`src/rtl/refresh_pkg.sv`:
```
// Shared types and helpers for the DDR4 refresh scheduler: command record and
// bank-sequence stepping used by the per-rank controllers.
package refresh_pkg;

   localparam int MAX_RWIDTH   = 4;
   localparam int MAX_BGWIDTH  = 4;
   localparam int MAX_BAWIDTH  = 4;
   localparam int DEF_BGWIDTH  = 2;
   localparam int DEF_BAWIDTH  = 2;
   localparam int DEF_NBANKS   = 2**(DEF_BGWIDTH + DEF_BAWIDTH);

   // Fields are sized for the widest supported geometry; users slice them down.
   typedef struct packed {
      logic [MAX_RWIDTH-1:0]  rank;
      logic [MAX_BGWIDTH-1:0] bg;
      logic [MAX_BAWIDTH-1:0] ba;
      logic                   all;
      logic                   urgent;
   } ref_cmd_t;

   // Bank index is bg*2**baw+ba. Order 0 steps ba fastest, order 1 steps bg fastest.
   function automatic int next_bank(input int idx, input int order, input int bgw, input int baw);
      int bg;
      int ba;
      int nb;
      nb = 1 << (bgw + baw);
      if (order == 0) begin
         return (idx + 1) % nb;
      end
      bg = idx >> baw;
      ba = idx % (1 << baw);
      if (bg == (1 << bgw) - 1) begin
         bg = 0;
         ba = (ba + 1) % (1 << baw);
      end else begin
         bg = bg + 1;
      end
      return (bg << baw) + ba;
   endfunction

endpackage

```
`src/rtl/refresh_rank_ctrl.sv`:
```
// Per-rank refresh bookkeeping: tREFI credit counter, per-bank round bitmap,
// per-bank tRFC lock timers and the next REF candidate for this rank.
module refresh_rank_ctrl
   import refresh_pkg::*;
#(
   parameter int  BGWIDTH     = 2,
   parameter int  BAWIDTH     = 2,
   parameter int  TREFI       = 10400,
   parameter int  TRFC_AB     = 467,
   parameter int  TRFC_PB     = 200,
   parameter int  MAXPOSTPONE = 8,
   parameter int  ORDER       = 1,
   localparam int NBANKS      = 2**(BGWIDTH + BAWIDTH),
   localparam int IDXW        = BGWIDTH + BAWIDTH
) (
   input  logic                   ck_t,
   input  logic                   reset,
   input  logic                   en,
   input  logic                   mode_pb,
   input  logic [NBANKS-1:0]      bank_busy,
   input  logic                   fire,
   input  logic                   fire_all,
   input  logic [MAX_BGWIDTH-1:0] fire_bg,
   input  logic [MAX_BAWIDTH-1:0] fire_ba,
   output logic                   cand_valid,
   output logic                   cand_all,
   output logic                   cand_urgent,
   output logic [IDXW-1:0]        cand_bank,
   output logic [NBANKS-1:0]      refreshing
);

   localparam int CNTW = (TREFI > 1) ? $clog2(TREFI) : 1;
   localparam int CRW  = $clog2(MAXPOSTPONE + 1);
   localparam int TW   = $clog2(((TRFC_AB > TRFC_PB) ? TRFC_AB : TRFC_PB) + 1);

   logic [CNTW-1:0]   refi_cnt_reg;
   logic [CRW-1:0]    credit_reg;
   logic [CRW-1:0]    credit_next;
   logic [NBANKS-1:0] bitmap_reg;
   logic [NBANKS-1:0] bank_hit;
   logic [IDXW-1:0]   last_bank_reg;
   logic [IDXW-1:0]   search_idx;
   logic [IDXW-1:0]   pb_bank;
   logic              round_pb_reg;
   logic              eff_pb;
   logic              urgent;
   logic              tick;
   logic              pb_fire;
   logic              round_done;
   logic              consume;
   logic              all_ok;
   logic              pb_found;
   logic [TW-1:0]     timer_reg [NBANKS];

   assign tick       = en && (refi_cnt_reg == CNTW'(TREFI - 1));
   assign urgent     = (credit_reg == CRW'(MAXPOSTPONE));
   // The mode is only followed between rounds; an open round keeps per-bank mode.
   assign eff_pb     = (bitmap_reg == '0) ? mode_pb : round_pb_reg;
   assign pb_fire    = fire && !fire_all;
   assign round_done = pb_fire && ((bitmap_reg | bank_hit) == '1);
   assign consume    = (fire && fire_all) || round_done;
   assign all_ok     = (refreshing == '0) && (urgent || (bank_busy == '0));

   always_comb begin
      credit_next = credit_reg;
      if (tick && !consume && !urgent) begin
         credit_next = credit_reg + 1'b1;
      end else if (!tick && consume && (credit_reg != '0)) begin
         credit_next = credit_reg - 1'b1;
      end
   end

   // Walk the bank sequence starting after the last issued bank; busy banks are skipped.
   always_comb begin
      pb_found   = 1'b0;
      pb_bank    = '0;
      search_idx = last_bank_reg;
      for (int k = 0; k < NBANKS; k++) begin
         search_idx = IDXW'(next_bank(int'(search_idx), ORDER, BGWIDTH, BAWIDTH));
         if (!pb_found && !bitmap_reg[search_idx] && !refreshing[search_idx] &&
             (urgent || !bank_busy[search_idx])) begin
            pb_found = 1'b1;
            pb_bank  = search_idx;
         end
      end
   end

   assign cand_valid  = (credit_reg != '0) && (eff_pb ? pb_found : all_ok);
   assign cand_all    = !eff_pb;
   assign cand_urgent = urgent;
   assign cand_bank   = eff_pb ? pb_bank : '0;

   always_ff @(posedge ck_t) begin
      if (reset) begin
         refi_cnt_reg  <= '0;
         credit_reg    <= '0;
         bitmap_reg    <= '0;
         last_bank_reg <= IDXW'(NBANKS - 1);
         round_pb_reg  <= 1'b0;
      end else begin
         if (en) begin
            refi_cnt_reg <= tick ? '0 : refi_cnt_reg + 1'b1;
         end
         credit_reg <= credit_next;
         if (bitmap_reg == '0) begin
            round_pb_reg <= mode_pb;
         end
         if (pb_fire) begin
            round_pb_reg  <= 1'b1;
            last_bank_reg <= {fire_bg[BGWIDTH-1:0], fire_ba[BAWIDTH-1:0]};
            bitmap_reg    <= round_done ? '0 : (bitmap_reg | bank_hit);
         end
      end
   end

   for (genvar gi = 0; gi < NBANKS; gi++) begin : g_bank
      assign bank_hit[gi] = fire && (fire_all ||
                            ((fire_bg == MAX_BGWIDTH'(gi / (2**BAWIDTH))) &&
                             (fire_ba == MAX_BAWIDTH'(gi % (2**BAWIDTH)))));

      always_ff @(posedge ck_t) begin
         if (reset) begin
            timer_reg[gi] <= '0;
         end else if (bank_hit[gi]) begin
            timer_reg[gi] <= fire_all ? TW'(TRFC_AB) : TW'(TRFC_PB);
         end else if (timer_reg[gi] != '0) begin
            timer_reg[gi] <= timer_reg[gi] - 1'b1;
         end
      end

      assign refreshing[gi] = (timer_reg[gi] != '0);
   end

endmodule

```
`src/rtl/refresh_interleave_sched.sv`:
```
// DDR4 refresh command generator: per-rank controllers feed a rank arbiter
// (urgent first, then round-robin) and a registered valid/ready command stage.
module refresh_interleave_sched
   import refresh_pkg::*;
#(
   parameter int  RANKS       = 1,
   parameter int  BGWIDTH     = 2,
   parameter int  BAWIDTH     = 2,
   parameter int  TREFI       = 10400,
   parameter int  TRFC_AB     = 467,
   parameter int  TRFC_PB     = 200,
   parameter int  MAXPOSTPONE = 8,
   parameter int  ORDER       = 1,
   localparam int RWIDTH      = (RANKS > 1) ? $clog2(RANKS) : 1,
   localparam int NBANKS      = 2**(BGWIDTH + BAWIDTH),
   localparam int IDXW        = BGWIDTH + BAWIDTH
) (
   input  logic                    ck_t,
   input  logic                    reset,
   input  logic                    en,
   input  logic                    mode_pb,
   input  logic [RANKS*NBANKS-1:0] bank_busy,
   output logic                    ref_valid,
   input  logic                    ref_ready,
   output logic [RWIDTH-1:0]       ref_rank,
   output logic [BGWIDTH-1:0]      ref_bg,
   output logic [BAWIDTH-1:0]      ref_ba,
   output logic                    ref_all,
   output logic                    ref_urgent,
   output logic [RANKS*NBANKS-1:0] bank_refreshing
);

   logic [RANKS-1:0]  cand_valid;
   logic [RANKS-1:0]  cand_all;
   logic [RANKS-1:0]  cand_urgent;
   logic [RANKS-1:0]  rank_fire;
   logic [IDXW-1:0]   cand_bank [RANKS];
   logic              valid_reg;
   logic              fire;
   ref_cmd_t          cmd_reg;
   ref_cmd_t          cmd_next;
   logic [RWIDTH-1:0] last_rank_reg;
   logic [RWIDTH-1:0] rr_idx;
   logic [RWIDTH-1:0] urg_rank;
   logic [RWIDTH-1:0] any_rank;
   logic [RWIDTH-1:0] pick;
   logic              urg_found;
   logic              any_found;

   assign fire = valid_reg && ref_ready;

   for (genvar gi = 0; gi < RANKS; gi++) begin : g_rank
      assign rank_fire[gi] = fire && (cmd_reg.rank == MAX_RWIDTH'(gi));

      refresh_rank_ctrl #(
         .BGWIDTH     (BGWIDTH),
         .BAWIDTH     (BAWIDTH),
         .TREFI       (TREFI),
         .TRFC_AB     (TRFC_AB),
         .TRFC_PB     (TRFC_PB),
         .MAXPOSTPONE (MAXPOSTPONE),
         .ORDER       (ORDER)
      ) u_rank (
         .ck_t        (ck_t),
         .reset       (reset),
         .en          (en),
         .mode_pb     (mode_pb),
         .bank_busy   (bank_busy[gi*NBANKS +: NBANKS]),
         .fire        (rank_fire[gi]),
         .fire_all    (cmd_reg.all),
         .fire_bg     (cmd_reg.bg),
         .fire_ba     (cmd_reg.ba),
         .cand_valid  (cand_valid[gi]),
         .cand_all    (cand_all[gi]),
         .cand_urgent (cand_urgent[gi]),
         .cand_bank   (cand_bank[gi]),
         .refreshing  (bank_refreshing[gi*NBANKS +: NBANKS])
      );
   end

   // Both searches start at the rank after the last one that fired.
   always_comb begin
      urg_found = 1'b0;
      any_found = 1'b0;
      urg_rank  = '0;
      any_rank  = '0;
      rr_idx    = '0;
      for (int k = 1; k <= RANKS; k++) begin
         rr_idx = RWIDTH'((int'(last_rank_reg) + k) % RANKS);
         if (!urg_found && cand_valid[rr_idx] && cand_urgent[rr_idx]) begin
            urg_found = 1'b1;
            urg_rank  = rr_idx;
         end
         if (!any_found && cand_valid[rr_idx]) begin
            any_found = 1'b1;
            any_rank  = rr_idx;
         end
      end
      pick = urg_found ? urg_rank : any_rank;
   end

   always_comb begin
      cmd_next        = '0;
      cmd_next.rank   = MAX_RWIDTH'(pick);
      cmd_next.bg     = MAX_BGWIDTH'(cand_bank[pick][IDXW-1:BAWIDTH]);
      cmd_next.ba     = MAX_BAWIDTH'(cand_bank[pick][BAWIDTH-1:0]);
      cmd_next.all    = cand_all[pick];
      cmd_next.urgent = cand_urgent[pick];
   end

   // The offer is frozen until accepted; a new candidate is taken only while idle.
   always_ff @(posedge ck_t) begin
      if (reset) begin
         valid_reg     <= 1'b0;
         cmd_reg       <= '0;
         last_rank_reg <= RWIDTH'(RANKS - 1);
      end else if (valid_reg) begin
         if (ref_ready) begin
            valid_reg     <= 1'b0;
            last_rank_reg <= cmd_reg.rank[RWIDTH-1:0];
         end
      end else if (any_found) begin
         valid_reg <= 1'b1;
         cmd_reg   <= cmd_next;
      end
   end

   assign ref_valid  = valid_reg;
   assign ref_rank   = cmd_reg.rank[RWIDTH-1:0];
   assign ref_bg     = cmd_reg.bg[BGWIDTH-1:0];
   assign ref_ba     = cmd_reg.ba[BAWIDTH-1:0];
   assign ref_all    = cmd_reg.all;
   assign ref_urgent = cmd_reg.urgent;

endmodule

```
`config.mk`:
```
export PLATFORM = ihp-sg13g2
export DESIGN_NAME = refresh_interleave_sched
export DESIGN_NICKNAME = d
export VERILOG_FILES = /design/src/rtl/refresh_pkg.sv /design/src/rtl/refresh_rank_ctrl.sv /design/src/rtl/refresh_interleave_sched.sv
export SDC_FILE = /design/constraint.sdc
export NUM_CORES = 1
export LEC_CHECK = 0
export ABC_AREA = 1
export BUFFER_PORTS_ARGS = -buffer_cell sg13g2_buf_4
export CAP_MARGIN = 30
export CORE_MARGIN = 30
export CORE_UTILIZATION = 40
export CTS_BUF_LIST = sg13g2_buf_8
export DETAILED_ROUTE_END_ITERATION = 6
export PLACE_DENSITY = 0.61
export SYNTH_ARGS = -nofsm -noshare
export SYNTH_HDL_FRONTEND = slang
export SYNTH_SLANG_ARGS = --single-unit
export TNS_END_PERCENT = 20
```
`constraint.sdc`:
```
create_clock -name ck_t -period 7.55 [get_ports ck_t]
set_input_delay 0.3775 -clock ck_t [delete_from_list [all_inputs] [get_ports ck_t]]
set_output_delay 0.3775 -clock ck_t [all_outputs]
set_load 0.02 [all_outputs]
```
==> results of run 1 <==
## layout make-up
class	instances	area [um2]	area share [%]
multi-input cells	1554	14000	48.5
flip-flops and latches	190	9310	32.3
repair buffers	165	1510	5.25
inverters	256	1450	5.03
tie cells	191	1390	4.82
clock buffers	49	1160	4.02
clock inverters	2	10.9	0.0378
## cells in the final DEF, fill, tap and decap left out, types with 58 or more instances in the layout
cell      Yosys  final
o21ai_1     248    248
tiehi         1    190
buf_1        99    122
inv_1       244    246
a21oi_1     185    185
nor2_1      255    255
nor3_1       58     58
nand2_1     344    344
dfrbpq_1    190    190
nand3_1     131    131
## worst paths after layout
check | to | cells after the start | slack [ns] | start
setup / recovery | ref_ba[1] | 26 | 3.78 | g_rank[0].u_rank.last_bank_reg[2]
hold / removal | g_rank[0].u_rank.refi_cnt_reg[12] | 2 | 0.24 | reset
setup reg to reg | ref_ba[1] | 26 | 3.78 | g_rank[0].u_rank.last_bank_reg[2]
hold reg to reg | g_rank[0].u_rank.timer_reg[1][17] | 2 | 0.29 | g_rank[0].u_rank.timer_reg[1][17]
## worst register-to-register path, stage delays in order (launching register included)
cell      delay (ns)
dfrbpq_1        0.32
buf_1           0.27
nand2_2         0.11
nand2_2         0.08
nand2_2         0.12
buf_1           0.20
inv_2           0.10
buf_1           0.21
buf_1           0.21
nand2_1         0.11
nand3_1         0.07
nand3_1         0.10
nand2_1         0.12
nand2_2         0.08
nand2_2         0.09
nand2_2         0.07
nor3_2          0.13
nand4_1         0.17
nor3_2          0.16
nand4_1         0.22
nor4_1          0.30
nand2_1         0.13
nand3_1         0.09
nor2_2          0.04
nor2_1          0.08
nor2b_2         0.05
nor2b_2         0.04
## metrics by stage
step           util, %  cell area [um2]
2_1_floorplan        -            28100
3_3_place_gp      41.6            27600
3_5_place_dp      41.6            27600
4_1_cts           43.4            28800
5_1_grt           43.4            28800
6_report          43.4            28800
## routing by layer
metal	wire length [um]	GRT usage, %	vias up
Metal1	-	-	7486
Metal2	30800	19.6	6720
Metal3	29100	13.6	655
Metal4	4880	0.503	28
Metal5	420	0.104	-
## power by group through the flow
| stage | clock [mW] | sequential (mW) | combinational, mW |
|---|---|---|---|
| finish | 0.769 | 1.90 | 1.65 |
| global route | 0.826 | 1.92 | 1.84 |
| global placement | 0 | 1.90 | 1.61 |
| CTS | 0.784 | 1.90 | 1.65 |
| detailed placement | 0 | 1.91 | 1.63 |
| floorplan | 0 | 1.87 | 1.26 |
## cell families after synthesis
logic type / Yosys count / share of synthesized area, %
xor+xnor: 72 / 3.91
mux: 2 / 0.136
flops: 190 / 34.8
other cells: 2 / 0.0543
simple gates: 1000 / 31.4
buf+inv: 445 / 12.9
compound gates: 480 / 16.8
==> metrics, run 1 <==
I/O pins=45; Synth area leader=dfrbpq_1; Layout Cells excl Fill=2407; Netlist Area Pre-Place=0.0267 mm2; crit-path most repeated cell=nand2_2; Avg Inst Size Synth=12.2 um2; combinational power share=38.2%; first-pass GRT wire length=99500 um; Die Span Y=318 um; failing checks=fanout limit; most numerous cell in the Yosys netlist=nand2_1; Slew Limit Fails=0; fin worst setup slack=3.78 ns; DR WL/cell=27.1 um; Worst IR Drop VDD=0.00267 V; post-synth top area share=34.8%; Seq/Total Area, Yosys=34.8%; Core Region=0.0664 mm2; Sink Count=190; Cell Int Power=2.85 mW; CP delay by family, top=simple AND/OR/NAND/NOR gates; slowest CP cell=dfrbpq_1; Filler cells=4284; number of buffers on the longest clock path=3; Period minus WS final=3.77 ns; sequential power share=44.0%; row cnt=68; Clk pwr share=17.8%; share of layout cells above drive strength 1=7.52%; Final ANT Viol Nets=0; hold slack=0.243 ns; setup violators final=0; maxcap violations=0; Rel. slew slack=75.2%; Initial Util=40.3%; predominant post-synthesis flop cell=dfrbpq_1; synthesis-to-finish area growth=7.68%; die width=318 um; total wire length=65200 um; Worst Path Buf+Inv=5; crit path kind=reg -> reg; worst endpoint required time=7.75 ns; vias per cell=6.19; Yosys reg bits=190; Antenna diodes=0; initial DRC count=1060; via count=14900; fmax=265 MHz; crit end category=flop; DIE AREA=0.101 mm2; Nets=2428; pin count of the biggest net entering global routing=17; Synth area leaders=dfrbpq_1, nand2_1, o21ai_1; Worst-Margin Slew=0.622 ns; Overflow after GRT=0; Tot GR Track Use=8.31%; Sum Neg Setup Slack=0 ns; Worst path max stage delay=0.32 ns; Final Hold Fails=0; Overall Power=4.32 mW; DRC=0; worst skew pair latency=0.32 ns; dpl cells=2356; Pleak=2440 nW; max-fanout violation count=1; cts hold-fix bufs=0; Synth Instances=2191; switching part of the total power=34.0%; status=complete, but fails checks; number of global-route vias before repair=14400; clk_skew=0.0111 ns; Worst Path Arrival=3.97 ns; Netlist cell types=41; Num CTS Buffers=49; Post-CTS Setup Inserts=0; Final Wtd Congestion=0.533; initial antenna violation count=0; CTS tree=built; synth cell count leaders=nand2_1, nor2_1, o21ai_1; synth warn=1; Clock Tree Root=buf_8; RSZ-0062 raised after global routing=false; HP Class=in -> reg; CP max FO=8; pre-CTS setup slack=3.86 ns; DP Wirelength=52300 um; CTS H-tree depth=5; P per Cell Area=150 mW/mm2; fin crit share=50.0%; tap cells=0; IO buf count=43; max FFs per register=144; Gates resized, CTS repair=0; Sw Pwr=1.47 mW; CTS clk-pin slew, worst paths=0.03 ns; first-pass iteration count of the detailed router=5; Worst setup SP type=flop
Note: power is estimated with default switching activity, not from simulation.
==> run 2: changes to the inputs <==
--- a/config.mk
+++ b/config.mk
@@ -5,7 +5,7 @@
 export SDC_FILE = /design/constraint.sdc
 export NUM_CORES = 1
 export LEC_CHECK = 0
-export ABC_AREA = 1
+export ABC_AREA = 0
 export BUFFER_PORTS_ARGS = -buffer_cell sg13g2_buf_4
 export CAP_MARGIN = 30
 export CORE_MARGIN = 30
==> constraint.sdc (replaced) <==
create_clock -name ck_t -period 3.58 [get_ports ck_t]
set_input_delay 0.179 -clock ck_t [delete_from_list [all_inputs] [get_ports ck_t]]
set_output_delay 0.179 -clock ck_t [all_outputs]
set_load 0.02 [all_outputs]
==> run 2 against run 1 <==
  * First-iteration DRC count grew 46%
  * Design area grew 7.0%
  * Sequential power grew 91%
  * Clock skew grew 0.0033 ns
  * Combinational power grew 84%
  * The flow still finishes with violations (fanout limit)
  * Worst setup slack lost 3.5 ns
==> metrics, run 2 <==
initial DRC count=1543; row cnt=72; RSZ-0062 raised after global routing=false; Period minus WS final=3.31 ns; multi-input logic area=0.0167 mm2; FF/Latch Area=0.00931 mm2; CP max FO=8; Worst-Margin Slew=0.606 ns; Overall Power=8.28 mW; first-pass GRT wire length=118000 um; most numerous cell in the Yosys netlist=nor2_1; Avg Inst Size Synth=13.9 um2; pre-CTS setup slack=0.469 ns; P per Cell Area=269 mW/mm2; I/O pins=45; vias per cell=7.25; Sum Neg Setup Slack=0 ns; pin count of the biggest net entering global routing=17; synthesis-to-finish area growth=3.24%; share of layout cells above drive strength 1=7.23%; Pleak=2820 nW; Num CTS Buffers=49; Final ANT Viol Nets=0; Worst IR Drop VDD=0.00897 V; clk_skew=0.0144 ns; fmax=302 MHz; Final Core Density=41.5%; setup violators final=0; via count=16400; dpl cells=2216; Layout Cells excl Fill=2268; DIE AREA=0.111 mm2; maxcap violations=0; Worst Path Arrival=3.52 ns; Seq/Total Area, Yosys=31.2%; predominant post-synthesis flop cell=dfrbpq_1; Slew Limit Fails=0; number of global-route vias before repair=15800; Synth Instances=2147; fin crit share=92.6%; crit path kind=reg -> reg; tap cells=0; Tot GR Track Use=9.22%; crit end category=flop; Nets=2289; Synth area leader=dfrbpq_1; Yosys reg bits=190; Antenna diodes=0; post-synth top area share=31.2%; Worst setup SP type=flop; Clock Tree Root=buf_8; initial antenna violation count=0; CTS clk-pin slew, worst paths=0.03 ns; fin worst setup slack=0.266 ns; CTS tree=built; most frequent cells in the layout=nor2_1, a21oi_1, dfrbpq_1, tiehi, buf_1; worst skew pair latency=0.33 ns; first-pass iteration count of the detailed router=5; Synth area leaders=dfrbpq_1, a21oi_1, nor2_1; Final Hold Fails=0; die width=333 um; Netlist cell types=42; number of buffers on the longest clock path=3; max-fanout violation count=1; Filler cells=4744; failing checks=fanout limit; total wire length=80000 um; Overflow after GRT=0; DR WL/cell=35.3 um; max FFs per register=144; CTS H-tree depth=5; synth warn=1; DP Wirelength=64400 um; Gates resized, CTS repair=0; HP Class=in -> reg; worst endpoint required time=3.78 ns; Sink Count=190; Final Wtd Congestion=0.647; status=complete, but fails checks; Rel. slew slack=75.8%; Initial Util=40.2%; IO buf count=43; Die Span Y=333 um; commonest non-fill, non-tap cell in the layout=nor2_1; Netlist Area Pre-Place=0.0298 mm2; synth cell count leaders=nor2_1, a21oi_1, dfrbpq_1; Core Region=0.0742 mm2; DRC=0
run 2: metal layers:
metal   wire, um  up-vias  global-route usage, %
Metal1         -     7695                      -
Metal2     35400     7495                   21.1
Metal3     34200     1105                   14.5
Metal4      9250      137                   2.00
Metal5      1100        -                  0.156
run 2: worst max-delay path, stage by stage, from the launching register on:
cell,delay (ns)
dfrbpq_1,0.31
buf_1,0.21
buf_1,0.19
buf_1,0.22
nor2b_1,0.18
nor2_1,0.29
nor2_1,0.08
a22oi_1,0.10
and4_1,0.16
nand4_1,0.51
nand4_1,0.32
nor4_2,0.15
a221oi_1,0.19
a21oi_2,0.07
nor4_2,0.14
o21ai_1,0.07
run 2: per-stage QoR:
step	hold WS [ns]	instance area [um2]
6_report	0.0653	30800
5_1_grt	0.0138	30800
4_1_cts	0.0283	30800
3_5_place_dp	0.295	29600
3_3_place_gp	0.288	29600
2_1_floorplan	0.283	31200
run 2: layout make-up:
class	count	share of cell area, %
multi-input combinational	1561	54.1
clock inverter	2	0.0354
clock buffer	49	3.75
tie	191	4.50
timing repair buffer	209	6.01
inverter	66	1.34
sequential	190	30.2
run 2: worst paths after layout:
kind	cells after the start	to	slack [ns]	start
worst min register to register	2	g_rank[0].u_rank.bitmap_reg[1]	0.30	g_rank[0].u_rank.bitmap_reg[1]
worst max-delay path	15	ref_ba[0]	0.27	g_rank[0].u_rank.last_bank_reg[1]
worst min-delay path	3	g_rank[0].u_rank.refi_cnt_reg[0]	0.07	en
worst max register to register	15	ref_ba[0]	0.27	g_rank[0].u_rank.last_bank_reg[1]
run 2: timing repair:
item                       in CTS  in global routing
setup buffers                   0                  0
setup endpoints to repair       0                  0
hold endpoints to repair        3                  0
hold buffers                    1                  0
run 2: cells by family after synthesis:
kind of cell | Yosys count | synth area share (%)
buffers and inverters | 394 | 12.9
DFF | 190 | 31.2
muxes | 92 | 6.94
xor gates and xnor gates | 68 | 3.31
and+or+nand+nor | 908 | 28.8
other | 2 | 0.0487
AOI/OAI and AO/OA | 493 | 16.8
run 2: where the power goes:
part | total [mW] | internal (mW) | switching (mW)
registers | 3.63 | 3.38 | 0.249
logic | 3.04 | 1.13 | 1.92
clock network | 1.62 | 1.00 | 0.609
==> run 3: changes to the inputs <==
--- a/config.mk
+++ b/config.mk
@@ -12,8 +12,9 @@
 export CORE_UTILIZATION = 40
 export CTS_BUF_LIST = sg13g2_buf_8
 export DETAILED_ROUTE_END_ITERATION = 6
-export PLACE_DENSITY = 0.61
+export PLACE_DENSITY = 0.6
 export SYNTH_ARGS = -nofsm -noshare
 export SYNTH_HDL_FRONTEND = slang
+export SYNTH_HIERARCHICAL = 1
 export SYNTH_SLANG_ARGS = --single-unit
 export TNS_END_PERCENT = 20
==> run 3 against run 2 <==
  * The flow still finishes with violations (fanout limit)
  * Routed wire length is 2.7% higher
  * Sequential cell count stayed put
  * Synthesized cell count is 1.5% higher
  * Register-to-register slack worse by 0.02 ns
  * Largest cell class unchanged
  * Global-route usage is 0.18 points lower
  * Design area is 3.1% higher
  * First-iteration DRC count is 2.7% higher
  * Critical path depth is 3 higher
  * Die area is 3.3% higher
  * Area after synthesis is 4.1% higher
  * Sequential share of layout area is 0.90 points lower
  * Hold slack worse by 0.0080 ns
==> metrics, run 3 <==
status=complete, but fails checks; failing checks=fanout limit; post-synth top area share=30.0%; CTS H-tree depth=5; row cnt=73; Worst IR Drop VDD=0.0108 V; crit end category=flop; worst r2r src=g_rank[0].u_rank/last_bank_reg[0]; number of global-route vias before repair=16100; setup violators final=0; I/O pins=45; DP Wirelength=66700 um; Slew Limit Fails=0; Tot GR Track Use=9.04%; Clk pwr share=17.9%; crit path kind=reg -> reg; pin count of the biggest net entering global routing=17; Yosys reg bits=190; share of layout cells above drive strength 1=6.98%; sequential power share=41.2%; RSZ-0062 raised after global routing=false; tap cells=0; worst reg-to-reg setup slack=0.25 ns; most frequent cells in the layout=a21oi_1, buf_1, dfrbpq_1, tiehi, nor2_1; Final Core Density=41.4%; Core Region=0.0767 mm2; Post-CTS Setup Inserts=0; Netlist cell types=45; HP Class=in -> reg; Die Span Y=339 um; predominant post-synthesis flop cell=dfrbpq_1; Pleak=2930 nW; max-fanout violation count=1; commonest non-fill, non-tap cell in the layout=a21oi_1; first-pass GRT wire length=120000 um; Netlist Area Pre-Place=0.0310 mm2; Period minus WS final=3.33 ns; die width=339 um; synth cell count leaders=a21oi_1, dfrbpq_1, nor2_1; Final Wtd Congestion=0.646; synthesis-to-finish area growth=2.24%; worst setup path start=g_rank[0].u_rank/last_bank_reg[0]; first-pass iteration count of the detailed router=5; number of buffers on the longest clock path=3; worst endpoint required time=3.78 ns; Antenna diodes=0; Synth Instances=2179; worst skew pair latency=0.32 ns; vias per cell=7.23; DRC=0; Synth area leader=dfrbpq_1; clk_skew=0.0105 ns; fin crit share=93.0%; initial antenna violation count=0; via count=16900; initial DRC count=1585; Final ANT Viol Nets=0; DR WL/cell=35.2 um; Worst Reg-to-Reg Cells=18; CP max FO=8; Final Hold Fails=0; Nets=2355; Clock Tree Root=buf_8; reg-to-reg endpoint=ref_bg[1]; P per Cell Area=286 mW/mm2; Overflow after GRT=0; Num CTS Buffers=49; Initial Util=40.5%; Worst-Margin Slew=0.727 ns; Sink Count=190; IO buf count=43; Filler cells=4868; Seq/Total Area, Yosys=30.0%; cts hold-fix bufs=0; maxcap violations=0; Avg Inst Size Synth=14.2 um2; DIE AREA=0.115 mm2; Cell Int Power=5.91 mW; Sw Pwr=3.17 mW; Gates resized, CTS repair=0; crit path to=ref_bg[1]; CTS clk-pin slew, worst paths=0.04 ns; max FFs per register=144; Worst setup SP type=flop; fmax=300 MHz; Sum Neg Setup Slack=0 ns; synth warn=4; switching part of the total power=34.9%; Worst Path Arrival=3.53 ns; CTS tree=built; combinational power share=40.9%; total wire length=82100 um; most numerous cell in the Yosys netlist=a21oi_1; Rel. slew slack=71.0%; Synth area leaders=dfrbpq_1, a21oi_1, mux2_1
-- run 3: changes by cell type after synthesis, sizes merged, moves of 19 or more --
cell / change
a21oi: +24
a22oi: -24
mux2: +28
nor2: -19
nor2b: +28
nor3: +28
o21ai: +27
-- run 3: critical path, cell delays in order, from the launching register on --
cell	delay (ns)
dfrbpq_1	0.33
buf_2	0.21
buf_2	0.15
buf_1	0.17
buf_1	0.27
mux2_1	0.22
mux2_1	0.14
mux2_1	0.13
a22oi_1	0.09
nand4_1	0.35
o21ai_1	0.21
nor4_2	0.09
buf_1	0.16
and2_1	0.11
a221oi_1	0.17
a21o_1	0.13
a21oi_2	0.05
nor2b_1	0.11
mux2_1	0.11
-- run 3: worst min-delay path by stage --
stage / endpoint / cells after the start / startpoint / slack (ns)
floorplan: g_rank[0].u_rank/timer_reg[0][11] / 2 / g_rank[0].u_rank/timer_reg[0][11] / 0.28
global placement: g_rank[0].u_rank/bitmap_reg[4] / 2 / g_rank[0].u_rank/bitmap_reg[4] / 0.30
detailed placement: g_rank[0].u_rank/timer_reg[1][5] / 2 / g_rank[0].u_rank/timer_reg[1][5] / 0.30
CTS: g_rank[0].u_rank/refi_cnt_reg[0] / 3 / en / 0.009
global route: g_rank[0].u_rank/refi_cnt_reg[0] / 3 / en / 0.003
finish: g_rank[0].u_rank/timer_reg[1][61] / 2 / reset / 0.06
-- run 3: metrics by stage --
step / worst slack, ns / hold slack [ns] / instance area (um2) / cells / power (mW)
3_5_place_dp: 0.386 / 0.299 / 30600 / 2283 / 7.39
3_3_place_gp: 0.337 / 0.300 / 30600 / 2283 / 7.34
2_1_floorplan: 1.28 / 0.284 / 32500 / 2375 / 6.65
4_1_cts: 0.367 / 0.00931 / 31700 / 2334 / 9.03
6_report: 0.249 / 0.0572 / 31700 / 2334 / 9.08
5_1_grt: 0.152 / 0.00277 / 31700 / 2334 / 9.53
-- run 3: kinds of logic (layout without fill, tap and decap cells) --
family / Yosys count / in the layout / share of synthesized area (%)
AND/OR/NAND/NOR: 886 / 886 / 27.1
other: 3 / 199 / 0.0702
XOR/XNOR: 55 / 55 / 2.57
AO/OA/AOI/OAI: 512 / 512 / 16.5
multiplexers: 131 / 131 / 9.65
buffers and inverters: 402 / 361 / 14.1
flip-flops: 190 / 190 / 30.0
-- run 3: power groups by stage --
stage               sequential (mW)  clock (mW)  combinational [mW]
floorplan                      3.61           0                3.03
detailed placement             3.76           0                3.62
finish                         3.74        1.63                3.71
global route                   3.78        1.75                4.00
CTS                            3.74        1.66                3.64
global placement               3.75           0                3.60
-- run 3: layout make-up --
type | instances | area, um2 | area share (%)
Clock buffer | 49 | 1160 | 3.64
Clock inverter | 2 | 10.9 | 0.0343
Inverter | 70 | 405 | 1.28
Multi-Input combinational cell | 1584 | 17300 | 54.7
Sequential cell | 190 | 9310 | 29.3
Tie cell | 199 | 1440 | 4.55
Timing Repair Buffer | 240 | 2060 | 6.51
-- run 3: per-layer routing --
metal / vias to the layer above / share of wire [%] / track usage, % / wire (um)
Metal5: - / 2.5 / 0.514 / 2030
Metal4: 154 / 12 / 1.78 / 9560
Metal3: 1066 / 44 / 14.6 / 35800
Metal2: 7769 / 42 / 19.9 / 34700
Metal1: 7876 / - / - / -
